<file path="config.mk">
export PLATFORM = ihp-sg13g2
export DESIGN_NAME = pingpong_resp_ctrl
export DESIGN_NICKNAME = d
export VERILOG_FILES = /design/src/rtl/pingpong_resp_ctrl.sv
export SDC_FILE = /design/constraint.sdc
export NUM_CORES = 1
export LEC_CHECK = 0
export ABC_AREA = 1
export BUFFER_PORTS_ARGS = -buffer_cell sg13g2_buf_2
export CAP_MARGIN = 25
export CELL_PAD_IN_SITES_DETAIL_PLACEMENT = 2
export CELL_PAD_IN_SITES_GLOBAL_PLACEMENT = 2
export CORE_MARGIN = 20
export CORE_UTILIZATION = 41
export CTS_CLUSTER_SIZE = 6
export DETAILED_ROUTE_END_ITERATION = 12
export PLACE_DENSITY = 0.9
export SETUP_SLACK_MARGIN = 0.05
export SYNTH_ARGS = -nofsm -noshare
export SYNTH_HDL_FRONTEND = slang
export SYNTH_SLANG_ARGS = --single-unit
</file>
<file path="constraint.sdc">
create_clock -name clk_clk -period 2.4 [get_ports clk_clk]
set_clock_uncertainty 0.1 [all_clocks]
set_input_delay 0.48 -clock clk_clk [delete_from_list [all_inputs] [get_ports clk_clk]]
set_output_delay 0.48 -clock clk_clk [all_outputs]
set_load 0.05 [all_outputs]
</file>
<file path="src/rtl/pingpong_resp_ctrl.sv">
// pingpong_resp_ctrl: answers each toggle of hps_ping with one toggle of
// fpga_pong after a programmable delay. It also counts completed exchanges
// and runs a heartbeat watchdog.
// Optional build macro PINGPONG_OVERRUN_EN adds the sticky overrun flag
// for pings dropped while busy.
module pingpong_resp_ctrl #(
    parameter int unsigned CNT_W       = 16,
    parameter int unsigned DLY_W       = 8,
    parameter int unsigned TO_W        = 26,
    parameter int unsigned TIMEOUT_CYC = 50000000
) (
    input  logic             clk_clk,
    input  logic             reset_reset_n,
    input  logic             hps_ping,
    output logic             fpga_pong,
    input  logic             enable,
    input  logic [DLY_W-1:0] resp_delay,
    input  logic             flags_clr,
    output logic             busy,
    output logic             ping_seen,
    output logic [CNT_W-1:0] ping_count,
    output logic             timeout,
    output logic             overrun
);

    typedef enum logic [1:0] {
        IDLE  = 2'd0,
        DELAY = 2'd1,
        REPLY = 2'd2
    } state_t;

    localparam logic [TO_W-1:0] WD_MAX = TO_W'(TIMEOUT_CYC - 1);

    logic             s1, s2, s3;
    logic             ev_c;
    state_t           state_q, state_d;
    logic [DLY_W-1:0] dcnt_q, dcnt_d;
    logic             pong_q, pong_d;
    logic             seen_q, seen_d;
    logic             busy_q;
    logic [CNT_W-1:0] cnt_q, cnt_d;
    logic [TO_W-1:0]  wcnt_q, wcnt_d;
    logic             timeout_q, timeout_d;

    // Three-flop synchroniser; a level change between s2 and s3 is one ping
    always_ff @(posedge clk_clk or negedge reset_reset_n) begin
        if (!reset_reset_n) begin
            s1 <= 1'b0;
            s2 <= 1'b0;
            s3 <= 1'b0;
        end else begin
            s1 <= hps_ping;
            s2 <= s1;
            s3 <= s2;
        end
    end

    assign ev_c = s2 ^ s3;

    // State and registered outputs
    always_ff @(posedge clk_clk or negedge reset_reset_n) begin
        if (!reset_reset_n) begin
            state_q   <= IDLE;
            dcnt_q    <= '0;
            pong_q    <= 1'b0;
            seen_q    <= 1'b0;
            busy_q    <= 1'b0;
            cnt_q     <= '0;
            wcnt_q    <= '0;
            timeout_q <= 1'b0;
        end else begin
            state_q   <= state_d;
            dcnt_q    <= dcnt_d;
            pong_q    <= pong_d;
            seen_q    <= seen_d;
            busy_q    <= (state_d != IDLE);
            cnt_q     <= cnt_d;
            wcnt_q    <= wcnt_d;
            timeout_q <= timeout_d;
        end
    end

    // Next-state logic: accept a ping, count down the delay, then toggle pong
    always_comb begin
        state_d = state_q;
        dcnt_d  = dcnt_q;
        pong_d  = pong_q;
        seen_d  = 1'b0;
        cnt_d   = cnt_q;
        case (state_q)
            IDLE: begin
                if (enable && ev_c) begin
                    dcnt_d  = resp_delay;
                    seen_d  = 1'b1;
                    state_d = DELAY;
                end
            end
            DELAY: begin
                if (!enable) begin
                    state_d = IDLE;
                end else if (dcnt_q == '0) begin
                    state_d = REPLY;
                end else begin
                    dcnt_d = dcnt_q - DLY_W'(1);
                end
            end
            REPLY: begin
                pong_d  = ~pong_q;
                cnt_d   = cnt_q + CNT_W'(1);
                state_d = IDLE;
            end
            default: state_d = IDLE;
        endcase
    end

    // Heartbeat watchdog: count silent enabled cycles, saturate, raise timeout
    always_comb begin
        wcnt_d    = wcnt_q;
        timeout_d = timeout_q;
        if (!enable || flags_clr || ev_c) begin
            wcnt_d = '0;
        end else if (wcnt_q != WD_MAX) begin
            wcnt_d = wcnt_q + TO_W'(1);
        end
        if (enable && !ev_c && (wcnt_q == WD_MAX)) begin
            timeout_d = 1'b1;
        end
        if (flags_clr) begin
            timeout_d = 1'b0;
        end
    end

`ifdef PINGPONG_OVERRUN_EN
    logic ovr_q;

    // Sticky flag for a ping that arrives while an exchange is in flight
    always_ff @(posedge clk_clk or negedge reset_reset_n) begin
        if (!reset_reset_n) begin
            ovr_q <= 1'b0;
        end else if (flags_clr) begin
            ovr_q <= 1'b0;
        end else if (enable && ev_c && (state_q != IDLE)) begin
            ovr_q <= 1'b1;
        end
    end

    assign overrun = ovr_q;
`else
    assign overrun = 1'b0;
`endif

    assign fpga_pong  = pong_q;
    assign ping_seen  = seen_q;
    assign busy       = busy_q;
    assign ping_count = cnt_q;
    assign timeout    = timeout_q;

endmodule
</file>
* Yosys cells after proc, flatten, opt, wreduce, memory -nomap -nowiden *
Index checks and enable logic that the tools add are counted.

word-level totals
  register bits = 59
  latch bits = 0
  bits in writable memories = 0
  ROM bits = 0
  bits of input ports = 13
  output and inout bits = 21
  word-level logic and storage cells = 51
  memories kept = 0

operators by class
  add/subtract/negate cells = 3
  multiply operators = 0
  divide/modulo/power cells = 0
  magnitude comparators = 0
  equal/unequal tests = 7
  shift-type cells = 0
  muxes and demuxes = 14
  bitwise operators = 2
  reductions and logical operators = 14

operators with widths
  cell                                                                number
  26-bit 2-to-1 mux                                                   2
  26-bit by 1-bit adder with 26-bit output, second input constant     1
  26-bit == test, second input constant                               1
  26-bit inequality test, second input constant                       1
  8-bit 2-to-1 mux                                                    3
  16-bit by 1-bit adder with 16-bit output, second input constant     1
  8-bit case mux with 2 select lines                                  1
  8-bit logical NOT                                                   1
  2-bit nonzero test                                                  4
  8-bit by 1-bit subtractor with 8-bit output, second input constant  1
  2-bit 2-to-1 mux                                                    3
  2-bit inequality test, second input constant                        3
  1-bit 2-to-1 mux                                                    4
  2-bit case mux with 2 select lines                                  1
  4-bit AND reduction                                                 1
  1-bit logical AND                                                   3
  2-bit by 1-bit == test with 1-bit output, second input constant     1
  2-bit == test, second input constant                                1
  1-bit logical NOT                                                   2
  2-bit logical NOT                                                   1
  1-bit logical OR                                                    2
  1-bit NOT                                                           1
  1-bit bitwise XOR                                                   1

* Logic depth before layout (Yosys ltp) *
Gate-level depths: netlist (run 1).

  depth in word-level cells = 6
  mapped depth = 12
  mapped depth without buffers = 11

* Worst setup path before layout (run 1) *
OpenSTA, ideal clock, no wires.

  path type = reg2reg
  start = reg cnt_q[2], in the netlist ping_count[2]
  end = reg cnt_q[15], in the netlist ping_count[15]
  setup time = 121 ps
  arrival time = 1470 ps
  required time = 2179 ps
  setup slack = 709 ps
  stages on the path, launching flop included = 10
  period minus slack after synthesis = 1691 ps
  cells stage by stage = dfrbpq_1 -> inv_1 -> nor3_2 -> nand4_1 -> nor3_2 -> nand4_1 -> nor3_2 -> nand3_1 -> nand2_1 -> nand2_1

between the ends
  cells in the longest elaborated chain, start to end = 1

RTL lines
  item                                      RTL line  RTL
  from (decl)                               41        logic [CNT_W-1:0] cnt_q, cnt_d;
  from (signal assigned)                    77        cnt_q <= cnt_d;
  16-bit by 1-bit adder with 16-bit output  109       cnt_d = cnt_q + CNT_W'(1);

Every way passes these cells.
A chain may end at the register's enable or synchronous reset.

* Worst setup path after layout (run 1) *
  start = reg dcnt_q[0]
  end = reg dcnt_q[0]

between the ends
  cells in the longest elaborated chain, start to end = 4

RTL lines
  item                                         RTL line  RTL
  from (decl)                                  37        logic [DLY_W-1:0] dcnt_q, dcnt_d;
  from (signal assigned)                       73        dcnt_q <= dcnt_d;
  8-bit by 1-bit subtractor with 8-bit output  104       dcnt_d = dcnt_q - DLY_W'(1);
  8-bit 2-to-1 mux                             101       end else if (dcnt_q == '0) begin
  8-bit 2-to-1 mux                             99        if (!enable) begin
  8-bit case mux with 2 select lines           90        case (state_q)

Parallel ways exist; a longest one is shown, timed or not. The select of a mux whose other input is x is not followed.

==> metrics.md, run 1 <==
| Metric | Value |
|---|---|
| Leakage | `388 nW` |
| Antenna Nets Post-Route | `0` |
| Cell repeated most along the worst path | `nand2_1` |
| Capturing point of the worst reg2reg path | `dcnt_q[0]` |
| Min-delay worst type | `register to register` |
| Initial detailed-routing violation count | `113` |
| Clock slew at reported path FFs | `30 ps` |
| Max Clk Rate | `524 MHz` |
| Clk sinks | `59` |
| Setup Fix Bufs, Post-CTS | `0` |
| Vias in the first global route | `2,565` |
| Post-CTS Hold Fix Bufs | `0` |
| Main area contributors after synthesis | `dfrbpq_1 (57%), o21ai_1 (5.2%), inv_1 (4.8%)` |
| Worst R2R Path Depth | `10` |
| Share of cells above drive strength 1 | `0.167` |
| Max Slew Vio Count | `0` |
| CP endpoint kind | `register` |
| Status | `finished, violations left` |
| N_taps | `0` |
| Overall power | `2.50 mW` |
| #FFs+latches synth | `59` |
| RD Place Congestion | `0.491` |
| Synth warn | `1` |
| Cell Area, Synth | `5030 um2` |
| CTS tree | `done` |
| Vert. Die Dim | `151 um` |
| Max-fanout violation count | `1` |
| Share of the synthesized area in the top cell type | `0.575` |
| Post-CTS sizing | `0` |
| Number of remaining DRC errors | `0` |
| Drt via density | `6.16` |
| Row cnt | `28` |
| Fin. Hold Viols | `0` |
| Placed Area | `5390 um2` |
| Initial Util | `0.430` |
| Multi-input gate area | `1830 um2` |
| Arr. time, crit path | `2000 ps` |
| Die span in x | `151 um` |
| Final WL | `10.4 mm` |
| Initial antenna violation count | `0` |
| FILL cells | `749` |
| CTS buffer count | `17` |
| Slowest CP cell | `o21ai_1` |
| Critical Path RT | `2490 ps` |
| Critical path fanouts, max | `6` |
| WHS Path Cells | `0` |
| Largest net degree at the start of global routing | `17` |
| Crit start category | `register` |
| Cell area power density | `431 nW/um2` |
| R2r setup slk | `490 ps` |
| Slew HR | `0.824` |
| Dpl ws | `535 ps` |
| Netlist cell types | `24` |
| Clock Latency Late Sink | `330 ps` |
| Hold path startpoint | `s1` |
| WL per Instance | `28.1 um` |
| Hold EP | `s2` |
| Die Area | `22,700 um2` |
| First-pass GRT wire length | `16.8 mm` |
| Cells after Synth | `307` |
| GRT overflow | `0` |
| WHS | `93.6 ps` |
| Finished Cell Area | `5810 um2` |
| Max incr delay on CP | `300 ps` |
| Fin nets | `381` |
| GRT Total Usage | `0.0674` |
| Critical Setup Path Class | `register to register` |
| Max-cap viol count | `0` |
| Wire length on Metal4 | `181 um` |
| VDD IR max | `3.73 mV` |
| RSZ-0062 raised after global routing | `no` |
| Syn nets | `320` |
| Sequential Area | `2890 um2` |
| Port buffer count | `32` |
| Dominant cell type by area after synthesis | `dfrbpq_1` |
| Slew @ Worst Pin | `440 ps` |
| Setup TNS | `0 ps` |
| Detailed placement HPWL | `7.42 mm` |
| Synthesized area per cell | `16.4 um2` |
| CP cell instances | `nor3_1 -> nand2_1 -> nor2_1 -> nand2_1 -> nor2_1 -> nand2_1 -> o21ai_1 -> buf_1 -> nand2_1 -> o21ai_1` |
| Final setup violation count | `0` |
| Failing checks | `max-fanout violations` |
| Final Cycle Share | `0.796` |
| Worst Slack Setup Final | `490 ps` |
| # IOs | `34` |
| Metal3 routed WL | `4.18 mm` |
| Vias | `2,285` |
| Number of diodes | `0` |
| Routed Metal2 length | `6.06 mm` |
| CORE AREA | `11,700 um2` |
| Post-synthesis sequential area ratio | `0.575` |
| Drt first pass iters | `4` |
| CTS HTree Levels | `4` |
| Clock root buffer | `buf_4` |
| Fin crit period | `1910 ps` |
| R2R Path Start | `dcnt_q[0]` |
| Max clock buf depth | `2` |
| P&R area growth vs syn | `15.5%` |
[worst max path at each step]
stage,endpoint,cells past startpoint,slack [ps],start
floorplan,ping_count[15],9,710,ping_count[2]
global placement,dcnt_q[6],11,660,dcnt_q[0]
finish,dcnt_q[0],10,490,dcnt_q[0]
detailed placement,ping_count[15],9,540,ping_count[1]
CTS,dcnt_q[0],10,490,dcnt_q[0]
global route,dcnt_q[0],10,310,dcnt_q[0]
[layout by cell type (no fill, tap or decap), types with 16 or more instances in the layout]
master / n
a21oi_1: 17
o21ai_1: 29
nor3_1: 18
nand2_1: 31
dfrbpq_1: 59
buf_8: 16
nor2_1: 30
inv_1: 49
buf_2: 32
[per-stage QoR]
stage / utilization / instances
2_1_floorplan: - / 307
3_3_place_gp: 0.461 / 349
3_5_place_dp: 0.461 / 349
4_1_cts: 0.497 / 371
5_1_grt: 0.497 / 371
6_report: 0.497 / 371
[routing by layer]
| metal | part of all wire | GRT usage |
|---|---|---|
| Metal5 | 0 | 0 |
| Metal4 | 0.017 | 0.000619 |
| Metal3 | 0.40 | 0.0974 |
| Metal2 | 0.58 | 0.182 |
[critical path: cells and delay by family, from the launching register on]
kind / cells / cell delay, ps
buffers and inverters: 1 / 200
AND/OR/NAND/NOR: 7 / 870
AO/OA/AOI/OAI: 2 / 370
flip-flops: 1 / 220
[final cells by class]
type / count / share of cell area
Clock buffer: 17 / 0.0675
Clock inverter: 5 / 0.00468
Inverter: 47 / 0.0450
Multi-Input combinational cell: 195 / 0.315
Sequential cell: 59 / 0.498
Tie cell: 1 / 0.00125
Timing Repair Buffer: 47 / 0.0687
[synthesized netlist by cell type]
library cell / n
xor2_1: 3
nor3_1: 18
buf_2: 1
buf_1: 4
a22oi_1: 1
inv_2: 3
nand3_1: 15
dfrbpq_1: 59
o21ai_1: 29
nor2_1: 30
nand2b_1: 2
nand4_1: 10
tielo: 1
nand2_2: 3
nor4_1: 3
a21o_1: 1
a21oi_1: 17
nor2b_1: 10
xnor2_1: 13
nor2_2: 1
inv_1: 44
nor3_2: 6
nand2_1: 31
and3_1: 2
[power by group]
group,switching (mW),internal (mW)
Combinational,0.143,0.0658
Clock,0.302,0.508
Sequential,0.0404,1.45
[sequential cells by signal, summed over array words and instances (netlist names)]
| signal | cells |
|---|---|
| ping_seen | 1 |
| timeout | 1 |
| fpga_pong | 1 |
| s3 | 1 |
| wcnt_q | 26 |
| dcnt_q | 8 |
| s1 | 1 |
| busy | 1 |
| s2 | 1 |
| ping_count | 16 |
| state_q | 2 |
[logic make-up (layout without fill, tap and decap cells)]
group | Yosys count | after routing | share of synthesized area
AO/OA/AOI/OAI | 48 | 48 | 0.0877
XOR/XNOR | 16 | 16 | 0.0462
buffers and inverters | 52 | 116 | 0.0595
flip-flops | 59 | 59 | 0.575
other | 1 | 1 | 0.00144
AND/OR/NAND/NOR | 131 | 131 | 0.231
(Power assumes the default switching activity.)
==> inputs of run 2 (changes only) <==
CORE_UTILIZATION = 38   (was 41)
PLACE_DENSITY = 0.84   (was 0.9)
clock period = 1.82 ns   (was 2.4 ns; I/O delays follow)
==> run 2 against run 1 <==
Against the previous run: the flow still finishes with violations (max-fanout violations); utilization down 2.2 points; non-clock buffer count up 20; cell area up 2.9%; sequential share of layout area down 1.4 points; critical path depth up 1; count of clock-buffer cells in the layout unchanged; maximum frequency up 16%; combinational power up 37%; final cell count up 5.4%.
==> metrics.md, run 2 (synthesized netlist as in run 1, its figures left out) <==
| Metric | Value |
|---|---|
| Worst Slack Setup Final | `177 ps` |
| Status | `finished, violations left` |
| Clock slew at reported path FFs | `30 ps` |
| CTS HTree Levels | `4` |
| R2r setup slk | `180 ps` |
| Clk sinks | `59` |
| N_taps | `0` |
| VDD IR max | `8.90 mV` |
| Arr. time, crit path | `1760 ps` |
| Max Slew Vio Count | `0` |
| WHS | `62.7 ps` |
| Die span in x | `155 um` |
| Initial Util | `0.400` |
| Largest net degree at the start of global routing | `17` |
| Capturing point of the worst reg2reg path | `wcnt_q[17]` |
| Dpl ws | `-20.5 ps` |
| Metal3 routed WL | `4.14 mm` |
| Initial detailed-routing violation count | `90` |
| Drt first pass iters | `4` |
| Largest register by flop count | `wcnt_q` |
| Max incr delay on CP | `220 ps` |
| Initial antenna violation count | `0` |
| GRT Total Usage | `0.0583` |
| Worst R2R Path Depth | `11` |
| Port buffer count | `32` |
| Leakage | `431 nW` |
| Slew @ Worst Pin | `295 ps` |
| Commonest non-fill, non-tap cell in the layout | `dfrbpq_1` |
| RD Place Congestion | `0.495` |
| WL per Instance | `24.9 um` |
| Hold path startpoint | `flags_clr` |
| Failing checks | `max-fanout violations` |
| Vias | `2,275` |
| Share of cells above drive strength 1 | `0.171` |
| Cell area power density | `551 nW/um2` |
| Detailed placement HPWL | `7.40 mm` |
| Vias in the first global route | `2,454` |
| Overall power | `3.29 mW` |
| RSZ-0062 raised after global routing | `yes` |
| Fin crit period | `1640 ps` |
| Hold EP | `timeout` |
| Antenna Nets Post-Route | `0` |
| Max-fanout violation count | `1` |
| Row cnt | `29` |
| Final WL | `9.72 mm` |
| Final setup violation count | `0` |
| CTS tree | `done` |
| Max-cap viol count | `0` |
| Drt via density | `5.82` |
| Critical path fanouts, max | `5` |
| CORE AREA | `12,600 um2` |
| Slew HR | `0.882` |
| WHS Path Cells | `2` |
| Die Area | `24,000 um2` |
| CTS buffer count | `17` |
| Vert. Die Dim | `155 um` |
| Crit start category | `register` |
| Max Clk Rate | `609 MHz` |
| Wire length on Metal4 | `84 um` |
| Routed Metal2 length | `5.49 mm` |
| Number of remaining DRC errors | `0` |
| Clock Latency Late Sink | `330 ps` |
| CP endpoint kind | `register` |
| Setup TNS | `0 ps` |
| Number of diodes | `0` |
| Post-layout util | `0.476` |
| Largest register FFs | `26` |
| Most frequent cells in the layout | `dfrbpq_1 (59), inv_1 (49), buf_2 (35), nand2_1 (31), buf_1 (31)` |
| Clock root buffer | `buf_4` |
| R2R Path Start | `wcnt_q[0]` |
| Cell repeated most along the worst path | `nor3_2` |
| Max clock buf depth | `2` |
| Min-delay worst type | `primary input to register` |
| First-pass GRT wire length | `15.4 mm` |
| Final Cycle Share | `0.903` |
| Fin. Hold Viols | `0` |
| CP cell instances | `nand3_1 -> nor3_2 -> nand3_1 -> nor3_2 -> nand2_2 -> nor3_2 -> buf_1 -> nand2_2 -> nor2_2 -> nor2_1 -> nor2_1` |
| P&R area growth vs syn | `18.9%` |
| GRT overflow | `0` |
| Critical Setup Path Class | `register to register` |
| Slowest CP cell | `dfrbpq_1` |
| Fin nets | `401` |
| Critical Path RT | `1930 ps` |
| # IOs | `34` |
[run 2: cell types whose count changed in the layout (fill, tap and decap cells not counted), sizes merged]
cell	change
dlygate4sd3	+1
buf	+19
[run 2: how the worst max path moves through the flow]
stage                     slack [ps]              to          start  cells after the start
final                            180      wcnt_q[17]      wcnt_q[0]                     11
after CTS                        100      wcnt_q[17]      wcnt_q[0]                     11
after global placement           120       dcnt_q[6]      dcnt_q[0]                     11
after floorplan                  130  ping_count[15]  ping_count[2]                      9
after global routing               7      wcnt_q[14]      wcnt_q[0]                     10
after detailed placement         -20       dcnt_q[6]      dcnt_q[0]                     11
[run 2: per-stage QoR]
stage | instances | area [um2]
after floorplan | 307 | 5030
after global placement | 356 | 5440
after detailed placement | 356 | 5440
after CTS | 380 | 5880
after global routing | 391 | 5980
final | 391 | 5980
[run 2: cell type report]
class                      count  area, um2
inverter                      47        261
clock inverter                 5       27.2
fill                         821       6600
multi-input combinational    195       1840
tie                            1       7.26
sequential                    59       2890
timing repair buffer          67        559
clock buffer                  17        392
[run 2: power by group]
part / internal, mW / total, mW / switching [mW]
sequential: 1.91 / 1.96 / 0.0556
combinational: 0.0973 / 0.285 / 0.188
clock: 0.669 / 1.05 / 0.377
total: 2.67 / 3.29 / 0.621
[run 2: timing repair]
action                     4_1_cts  5_1_grt
setup buffers                    2       10
setup endpoints to repair        5       25
gates resized for setup          0        3
pin swaps                        1        5
hold endpoints to repair         0        1
hold buffers                     0        1
[run 2: worst max-delay path: cells and delay by family (launching register included)]
| kind | cells | cell delay [ps] |
|---|---|---|
| AND/OR/NAND/NOR | 10 | 1070 |
| flip-flops | 1 | 220 |
| buffers and inverters | 1 | 150 |
[run 2: routing by layer]
metal   track usage  part of all wire  vias up
Metal3       0.0886              0.43       14
Metal1            -                 -     1214
Metal5            0                 0        -
Metal2        0.152              0.57     1047
Metal4            0            0.0086        0
==> inputs of run 3 (changes only) <==
PLACE_DENSITY = 0.79   (was 0.84)
==> run 3 against run 2 <==
Against the previous run: non-clock buffer count down 1; highest routed layer unchanged; the flow still finishes with violations (max-fanout violations); die area unchanged; largest cell class unchanged; clock power hardly changed; sequential power about the same; first-iteration DRC count fell by 44%.
==> metrics.md, run 3 (synthesized netlist as in run 1, its figures left out) <==
| Metric | Value |
|---|---|
| Status | `finished, violations left` |
| Failing checks | `max-fanout violations` |
| Initial antenna violation count | `0` |
| Drt first pass iters | `4` |
| Clock root buffer | `buf_4` |
| Net Sw Frac | `0.190` |
| FILL cells | `825` |
| Hold path startpoint | `flags_clr` |
| P&R area growth vs syn | `19.2%` |
| Max Clk Rate | `617 MHz` |
| Initial detailed-routing violation count | `50` |
| Row cnt | `29` |
| Routed Metal2 length | `5.48 mm` |
| Share of cells above drive strength 1 | `0.177` |
| Internal Power | `2.67 mW` |
| Max incr delay on CP | `220 ps` |
| CTS buffer count | `17` |
| RD Place Congestion | `0.490` |
| Final WL | `9.62 mm` |
| Max Slew Vio Count | `0` |
| Hold EP | `timeout` |
| Wire length on Metal4 | `26 um` |
| Slowest CP cell | `dfrbpq_1` |
| Cell area power density | `551 nW/um2` |
| Leakage | `430 nW` |
| Grt Metal4 use | `0` |
| Largest register FFs | `26` |
| Commonest non-fill, non-tap cell in the layout | `dfrbpq_1` |
| R2R Path Start | `wcnt_q[0]` |
| Sequential Area | `2890 um2` |
| CTS tree | `done` |
| Reg power frac | `0.595` |
| Critical path fanouts, max | `5` |
| Final non-filler cell total | `390` |
| Clk sinks | `59` |
| WHS Path Cells | `2` |
| Cell repeated most along the worst path | `nor3_2` |
| Critical Path RT | `1930 ps` |
| Port buffer count | `32` |
| Logic pwr share | `0.085` |
| VDD IR max | `5.91 mV` |
| # IOs | `34` |
| Number of remaining DRC errors | `0` |
| Top Usage Layer GRT | `Metal2` |
| Final setup violation count | `0` |
| WHS | `65.1 ps` |
| Fin crit period | `1620 ps` |
| Metal3 routed WL | `4.11 mm` |
| CORE AREA | `12,600 um2` |
| Most frequent cells in the layout | `dfrbpq_1 (59), inv_1 (49), buf_2 (35), nand2_1 (31)` |
| Cell count after placement | `361` |
| Clock slew at reported path FFs | `30 ps` |
| Worst R2R Path Depth | `10` |
| Fin. Hold Viols | `0` |
| Final Cycle Share | `0.891` |
| RSZ-0062 raised after global routing | `no` |
| Number of diodes | `0` |
| Drt via density | `5.75` |
| First-pass GRT wire length | `16.0 mm` |
| Critical Setup Path Class | `register to register` |
| Setup TNS | `0 ps` |
| CP cell instances | `nand3_1 -> nor3_2 -> nand3_1 -> nor3_2 -> nand2_2 -> nor3_2 -> buf_1 -> and3_1 -> nor2_1 -> nor2_1` |
| Detailed placement HPWL | `7.33 mm` |
| Max clock buf depth | `2` |
| Die Area | `24,000 um2` |
| R2r setup slk | `200 ps` |
| GR Metal2 Demand/Resource | `0.153` |
| Metal3 Usage GRT | `0.0918` |
| Clock Latency Late Sink | `330 ps` |
| Arr. time, crit path | `1730 ps` |
| Initial Util | `0.400` |
| N_taps | `0` |
| Crit start category | `register` |
| Antenna Nets Post-Route | `0` |
| Capturing point of the worst reg2reg path | `wcnt_q[14]` |
| Fin nets | `400` |
| Slew HR | `0.883` |
| Vias | `2,243` |
| Multi-input gate area | `1850 um2` |
| Clock power share | `0.320` |
| Min-delay worst type | `primary input to register` |
| Max-cap viol count | `0` |
| GRT overflow | `0` |
| Die span in x | `155 um` |
| GRT Total Usage | `0.0593` |
| CTS HTree Levels | `4` |
| Slew @ Worst Pin | `294 ps` |
| Largest register by flop count | `wcnt_q` |
| Overall power | `3.30 mW` |
| CP endpoint kind | `register` |
| Vert. Die Dim | `155 um` |
| Largest net degree at the start of global routing | `17` |
| Max-fanout violation count | `1` |
| P_sw | `0.627 mW` |
| WL per Instance | `24.7 um` |
| Vias in the first global route | `2,539` |
run 3: critical path, delay by kind of cell, from the launching register on:
family	cells	cell delay, ps
flops	1	220
buf+inv	1	150
simple gates	9	1030
run 3: per-layer routing:
layer	share of wire	vias up
Metal1	-	1217
Metal2	0.57	1019
Metal3	0.43	7
Metal4	0.0027	0
Metal5	0	-
run 3: power groups by stage:
stage	sequential (mW)	clock (mW)	combinational (mW)
after floorplan	2.00	0	0.137
after global placement	1.97	0	0.265
after detailed placement	1.98	0	0.275
after CTS	1.96	1.08	0.279
after global routing	1.97	1.14	0.313
final	1.96	1.06	0.280
run 3: metrics by stage:
stage	setup slack [ps]	instance area (um2)	utilization
6_report	198	5990	0.477
5_1_grt	37.1	5990	0.477
4_1_cts	90.2	5920	0.470
3_5_place_dp	101	5500	0.437
3_3_place_gp	198	5500	0.437
2_1_floorplan	129	5030	-
run 3: layout make-up:
| cell class | instances | area share |
|---|---|---|
| inverters | 47 | 0.0436 |
| multi-input cells | 195 | 0.308 |
| repair buffers | 66 | 0.0948 |
| flip-flops and latches | 59 | 0.482 |
| tie cells | 1 | 0.00121 |
| clock buffers | 17 | 0.0654 |
| clock inverters | 5 | 0.00454 |
run 3: worst max path at each step:
stage,startpoint,end,slack [ps]
3_3_place_gp,enable,dcnt_q[7],200
6_report,wcnt_q[0],wcnt_q[14],200
4_1_cts,dcnt_q[0],dcnt_q[7],90
3_5_place_dp,dcnt_q[0],dcnt_q[7],100
2_1_floorplan,ping_count[2],ping_count[15],130
5_1_grt,wcnt_q[0],wcnt_q[22],40
run 3: what timing repair did:
action | CTS | global route
hold endpoints to repair | 0 | 1
hold buffers | 0 | 1
endpoints found under the setup margin | 0 | 13
resized for setup | 0 | 3
setup buffers | 0 | 6
